### src/rtl/jericalla_pkg.sv
// Shared Jericalla datapath definitions: default word/address widths and the
// register address/data types used by decode, ALU and the register file.
package jericalla_pkg;

  localparam int DATA_W_DEF = 32;
  localparam int ADDR_W_DEF = 5;
  localparam int NRD_MIN    = 1;
  localparam int NRD_MAX    = 4;

  typedef logic [ADDR_W_DEF-1:0] reg_addr_t;
  typedef logic [DATA_W_DEF-1:0] reg_data_t;

  // Largest value the pending counter can reach for a given file shape.
  function automatic int unsigned pend_limit(input int addr_w, input bit zero_reg);
    return (32'd1 << addr_w) - (zero_reg ? 32'd1 : 32'd0);
  endfunction

endpackage

### src/rtl/sb_tracker.sv
// Pending-write scoreboard: one busy bit per register plus a registered
// count of busy bits. A set and a clear of the same register resolve to set.
module sb_tracker
  import jericalla_pkg::*;
#(
  parameter int ADDR_W   = ADDR_W_DEF,
  parameter bit ZERO_REG = 1'b1
) (
  input  logic                  clk,
  input  logic                  rst_n,
  input  logic                  set_en,
  input  logic [ADDR_W-1:0]     set_addr,
  input  logic                  clr_en,
  input  logic [ADDR_W-1:0]     clr_addr,
  output logic [2**ADDR_W-1:0]  busy,
  output logic [ADDR_W:0]       pend
);

  localparam int DEPTH = 2**ADDR_W;
  localparam logic [ADDR_W:0] ONE = (ADDR_W+1)'(1);

  logic             set_eff;
  logic             same_addr;
  logic             inc;
  logic             dec;
  logic [DEPTH-1:0] busy_nxt;
  logic [ADDR_W:0]  pend_nxt;

  always_comb begin
    set_eff   = set_en && !(ZERO_REG && (set_addr == '0));
    same_addr = set_eff && clr_en && (set_addr == clr_addr);
    inc       = set_eff && !busy[set_addr];
    // A clear overridden by a same-register set does not retire anything.
    dec       = clr_en && busy[clr_addr] && !same_addr;

    busy_nxt = busy;
    if (clr_en)  busy_nxt[clr_addr] = 1'b0;
    if (set_eff) busy_nxt[set_addr] = 1'b1;

    pend_nxt = pend;
    if (inc && !dec)      pend_nxt = pend + ONE;
    else if (dec && !inc) pend_nxt = pend - ONE;
  end

  always_ff @(posedge clk or negedge rst_n) begin
    if (!rst_n) begin
      busy <= '0;
      pend <= '0;
    end else begin
      busy <= busy_nxt;
      pend <= pend_nxt;
    end
  end

endmodule

### src/rtl/reg_file_sb.sv
// Multi-port register file with write-through bypass, optional hardwired
// zero register, asynchronous clear and a pending-write scoreboard.
module reg_file_sb
  import jericalla_pkg::*;
#(
  parameter int DATA_W   = DATA_W_DEF,
  parameter int ADDR_W   = ADDR_W_DEF,
  parameter int NRD      = 2,
  parameter bit ZERO_REG = 1'b1,
  parameter bit BYPASS   = 1'b1
) (
  input  logic                  clk,
  input  logic                  rst_n,
  input  logic [NRD*ADDR_W-1:0] RA,
  output logic [NRD*DATA_W-1:0] DR,
  output logic [NRD-1:0]        RBUSY,
  input  logic [ADDR_W-1:0]     WA,
  input  logic [DATA_W-1:0]     WD,
  input  logic                  WE,
  input  logic [ADDR_W-1:0]     SA,
  input  logic                  SE,
  output logic [ADDR_W:0]       PEND
);

  localparam int DEPTH = 2**ADDR_W;

  if (NRD < NRD_MIN || NRD > NRD_MAX) begin : g_bad_nrd
    $error("reg_file_sb: NRD must be in 1..4");
  end

  logic              we_g;
  logic              se_g;
  logic              wr_ok;
  logic [DATA_W-1:0] mem [DEPTH];
  logic [DEPTH-1:0]  busy;

  // Requests are dead while reset is held, including the bypass path.
  assign we_g  = WE & rst_n;
  assign se_g  = SE & rst_n;
  assign wr_ok = we_g && !(ZERO_REG && (WA == '0));

  always_ff @(posedge clk or negedge rst_n) begin
    if (!rst_n) begin
      for (int i = 0; i < DEPTH; i++) mem[i] <= '0;
    end else if (wr_ok) begin
      mem[WA] <= WD;
    end
  end

  sb_tracker #(
    .ADDR_W   (ADDR_W),
    .ZERO_REG (ZERO_REG)
  ) u_sb (
    .clk      (clk),
    .rst_n    (rst_n),
    .set_en   (se_g),
    .set_addr (SA),
    .clr_en   (we_g),
    .clr_addr (WA),
    .busy     (busy),
    .pend     (PEND)
  );

  for (genvar k = 0; k < NRD; k++) begin : g_rd
    logic [ADDR_W-1:0] ra;
    logic              is_zero;
    logic              addr_hit;

    assign ra       = RA[k*ADDR_W +: ADDR_W];
    assign is_zero  = ZERO_REG && (ra == '0);
    assign addr_hit = BYPASS && (WA == ra);

    assign DR[k*DATA_W +: DATA_W] = is_zero              ? '0 :
                                    (addr_hit && wr_ok)  ? WD :
                                    mem[ra];

    // A register being written this cycle is already forwarded, so it is
    // reported as not busy even if a new producer is issued alongside.
    assign RBUSY[k] = !is_zero && !(addr_hit && we_g) && busy[ra];
  end

endmodule

### config.mk
export PLATFORM = ihp-sg13g2
export DESIGN_NAME = reg_file_sb
export DESIGN_NICKNAME = d
export VERILOG_FILES = /design/src/rtl/jericalla_pkg.sv /design/src/rtl/sb_tracker.sv /design/src/rtl/reg_file_sb.sv
export SDC_FILE = /design/constraint.sdc
export NUM_CORES = 2
export LEC_CHECK = 0
export BUFFER_PORTS_ARGS = -buffer_cell sg13g2_buf_2
export CORE_ASPECT_RATIO = 1.4
export CORE_UTILIZATION = 40
export CTS_BUF_LIST = sg13g2_buf_8 sg13g2_buf_16
export DETAILED_ROUTE_END_ITERATION = 8
export PLACE_DENSITY_LB_ADDON = 0.25
export SETUP_SLACK_MARGIN = 0.4
export SLEW_MARGIN = 20
export SYNTH_ARGS = -nofsm -noshare
export SYNTH_HDL_FRONTEND = slang
export SYNTH_SLANG_ARGS = --single-unit
### constraint.sdc
create_clock -name clk -period 3.3 [get_ports clk]
set_input_delay 0.33 -clock clk [delete_from_list [all_inputs] [get_ports clk]]
set_output_delay 0.33 -clock clk [all_outputs]
set_load 0.02 [all_outputs]
==> summary.md <==
| Metric | Value |
|---|---|
| Crit-path slowest cell | `buf_1` |
| Worst skew pair latency | `0.42 ns` |
| Die Ht | `642 µm` |
| Worst setup path category | `primary input to output pin` |
| DR vias | `39900` |
| Worst path cell trace | `buf_2 > buf_1 > buf_1 > buf_1 > mux4_1 > mux2_1 > nor2_1 > nor4_1 > a22oi_1 > inv_1 > buf_2` |
| Row cnt | `160` |
| Final Max Slew Viols | `0` |
| Layout cell share with drive strength beyond 1 | `10.3%` |
| Power per Cell Area | `313 mW/mm²` |
| Final worst path period share | `84.6%` |
| Starting utilization of the core area | `40.2%` |
| Gp weighted congestion | `0.497` |
| Syn avg cell area | `24.4 µm²` |
| Setup WS pre-CTS | `0.423 ns` |
| Routed Antenna Nets | `0` |
| Vias in the first global route | `41200` |
| WL final | `278 mm` |
| Critical path endpoint category | `output pin` |
| Share of the synthesized area in the top cell type | `48.0%` |
| Most used cell, CP | `buf_1` |
| RR Endpoint | `u_sb.pend[5]$_DFFE_PN0P_` |
| Ant diodes | `0` |
| Net Count, Synth | `4367` |
| Hold path startpoint | `WD[1]` |
| Most area-hungry cell type in the Yosys netlist | `dfrbpq_1` |
| Final WS setup | `0.507 ns` |
| Tap Cells | `0` |
| Routed wire per std cell | `56.1 µm` |
| P_leak | `9980 nW` |
| Synth area leaders | `dfrbpq_1 48%, mux2_1 20%, mux4_1 17%, buf_4 1.8%, o21ai_1 1.8%` |
| Failing checks | `max-fanout violations` |
| Non-filler cells, final | `4947` |
| Clock-pin slew on the worst setup and hold paths | `0.02 ns` |
| Placed inst area | `0.107 mm²` |
| I/O Buffers | `127` |
| Fill cell count | `14600` |
| Register area share after synthesis | `48.0%` |
| Final nets | `5003` |
| CTS Buf Count | `178` |
| Relative slew slack | `66.7%` |
| Critical Path RT | `2.97 ns` |
| Clk buf depth | `4` |
| Hold path cells | `2` |
| Slew @ Worst Pin | `0.834 ns` |
| Crit-path max FO | `8` |
| Post-Syn Area | `0.105 mm²` |
| CORE AREA | `0.262 mm²` |
| Drt first pass iters | `5` |
| Yosys reg bits | `1030` |
| Grt ovf | `0` |
| R2r setup slk | `1.75 ns` |
| R2R cell count | `8` |
| Hpwl dp | `208 mm` |
| Post-route DRC | `0` |
| Setup violation total in the final timing report | `0` |
| Power Total | `36.2 mW` |
| Number of antenna violations at the first check in global routing | `2` |
| Finished Cell Area | `0.116 mm²` |
| Largest net degree at the start of global routing | `17` |
| Clock Skews | `0.00239 ns` |
| Post-synth cell types | `37` |
| Avg Vias per Cell | `8.06` |
| Final setup TNS | `0 ns` |
| Max-fanout violation count | `1` |
| DP Cell Count | `4763` |
| Hold path endpoint | `mem[481]$_DFFE_PN0P_` |
| Peak supply drop | `0.00946 V` |
| Min Tclk post-route | `2.79 ns` |
| Synth-to-layout area growth | `9.96%` |
| CP Data Arrival Time | `2.46 ns` |
| YS warnings | `1` |
| CTS tree | `done` |
| Cells after synthesis | `4311` |
| Type of origin of the critical path | `primary input` |
| First-pass GRT wire length | `387 mm` |
| Fmax | `0.358 GHz` |
| H-tree Lvls | `5` |
| Utilization after layout | `44.2%` |
| Final Hold Viols | `0` |
| Clock sink total | `1030` |
| DRC marker count from the first detailed-route iteration | `2659` |
| GRT Total Usage | `11.6%` |
| IO Pins | `128` |
| Hold Path Class | `primary input to flop` |
| RSZ-0062 raised after global routing | `no` |
| Main synth FF type | `dfrbpq_1` |
| Crit-path max cell delay | `0.34 ns` |
| Die X | `468 µm` |
| Max Cap Viol | `0` |
| Most numerous cell in the Yosys netlist | `mux2_1` |
| Die area | `0.301 mm²` |
| Outcome | `finished with violations` |
| CTS Root Cell | `buf_16` |
| Most frequent cells after synthesis | `1148 x mux2_1, 1030 x dfrbpq_1, 463 x mux4_1` |
| Reg-to-reg startpoint | `u_sb.busy[28]$_DFF_PN0_` |
| Min Hold Slack | `0.140 ns` |
==> sequential cells by signal, summed over array words and instances (netlist names) <==
| name | cells |
|---|---|
| mem | 992 |
| u_sb.busy | 32 |
| u_sb.pend | 6 |
==> per-layer routing <==
metal   vias up  routed length, µm  GRT usage (%)
Metal3     1162             125000           18.9
Metal1    18700                  -              -
Metal5        -                132        0.00673
Metal2    20000             140000           27.8
Metal4       14              11700          0.689
==> power by group <==
group | internal [mW] | total, mW | switching [mW]
combinational | 2.41 | 4.16 | 1.75
clock | 7.90 | 11.9 | 4.03
sequential | 19.2 | 20.1 | 0.970
==> cell families after synthesis <==
logic type | count (synthesis) | synth area share (%)
buf+inv | 590 | 5.86
flops | 1030 | 48.0
xor+xnor | 22 | 0.304
simple gates | 518 | 4.16
compound gates | 540 | 5.11
mux | 1611 | 36.6
==> worst max-delay path: cells and delay by family <==
kind                   cells  cell delay (ns)
AO/OA/AOI/OAI              1             0.20
buffers and inverters      6             1.29
AND/OR/NAND/NOR            2             0.27
multiplexers               2             0.36
==> layout by cell type, fill, tap and decap left out, types with 12 or more instances in the layout <==
| cell type | synthesis | layout |
|---|---|---|
| buf_8 | 29 | 13 |
| nand2_1 | 137 | 137 |
| inv_1 | 27 | 27 |
| buf_16 | 5 | 179 |
| nor2b_1 | 117 | 117 |
| buf_2 | 171 | 273 |
| xor2_1 | 14 | 14 |
| a21oi_1 | 180 | 180 |
| nor3_1 | 13 | 13 |
| nor2_1 | 105 | 104 |
| nand3_1 | 31 | 31 |
| a221oi_1 | 49 | 49 |
| and2_1 | 13 | 12 |
| o21ai_1 | 204 | 204 |
| mux2_1 | 1148 | 1148 |
| buf_1 | 224 | 696 |
| a22oi_1 | 97 | 97 |
| mux4_1 | 463 | 463 |
| dfrbpq_1 | 1030 | 1030 |
| buf_4 | 131 | 30 |
| nand2b_1 | 58 | 58 |
==> timing repair <==
item                                    CTS  global route
hold endpoints to repair                  0             5
hold buffers                              0             4
endpoints found under the setup margin    0             8
resized for setup                         0             4
setup buffers                             0             0
==> worst max path at each step <==
stage / from / end / slack, ns
3_3_place_gp: RA[0] / DR[5] / 0.45
4_1_cts: RA[0] / DR[5] / 0.42
2_1_floorplan: RA[2] / DR[20] / 1.50
5_1_grt: RA[0] / DR[25] / 0.44
6_report: RA[0] / DR[25] / 0.51
3_5_place_dp: RA[0] / DR[5] / 0.42
==> final cells by class <==
type | count | area (µm²) | share of cell area, %
flip-flops and latches | 1030 | 50500 | 43.6
multi-input cells | 2691 | 48500 | 42.0
clock buffers | 179 | 8120 | 7.02
repair buffers | 1016 | 8340 | 7.21
clock inverters | 1 | 7.26 | 0.00628
inverters | 30 | 169 | 0.146
(Power assumes the default switching activity.)
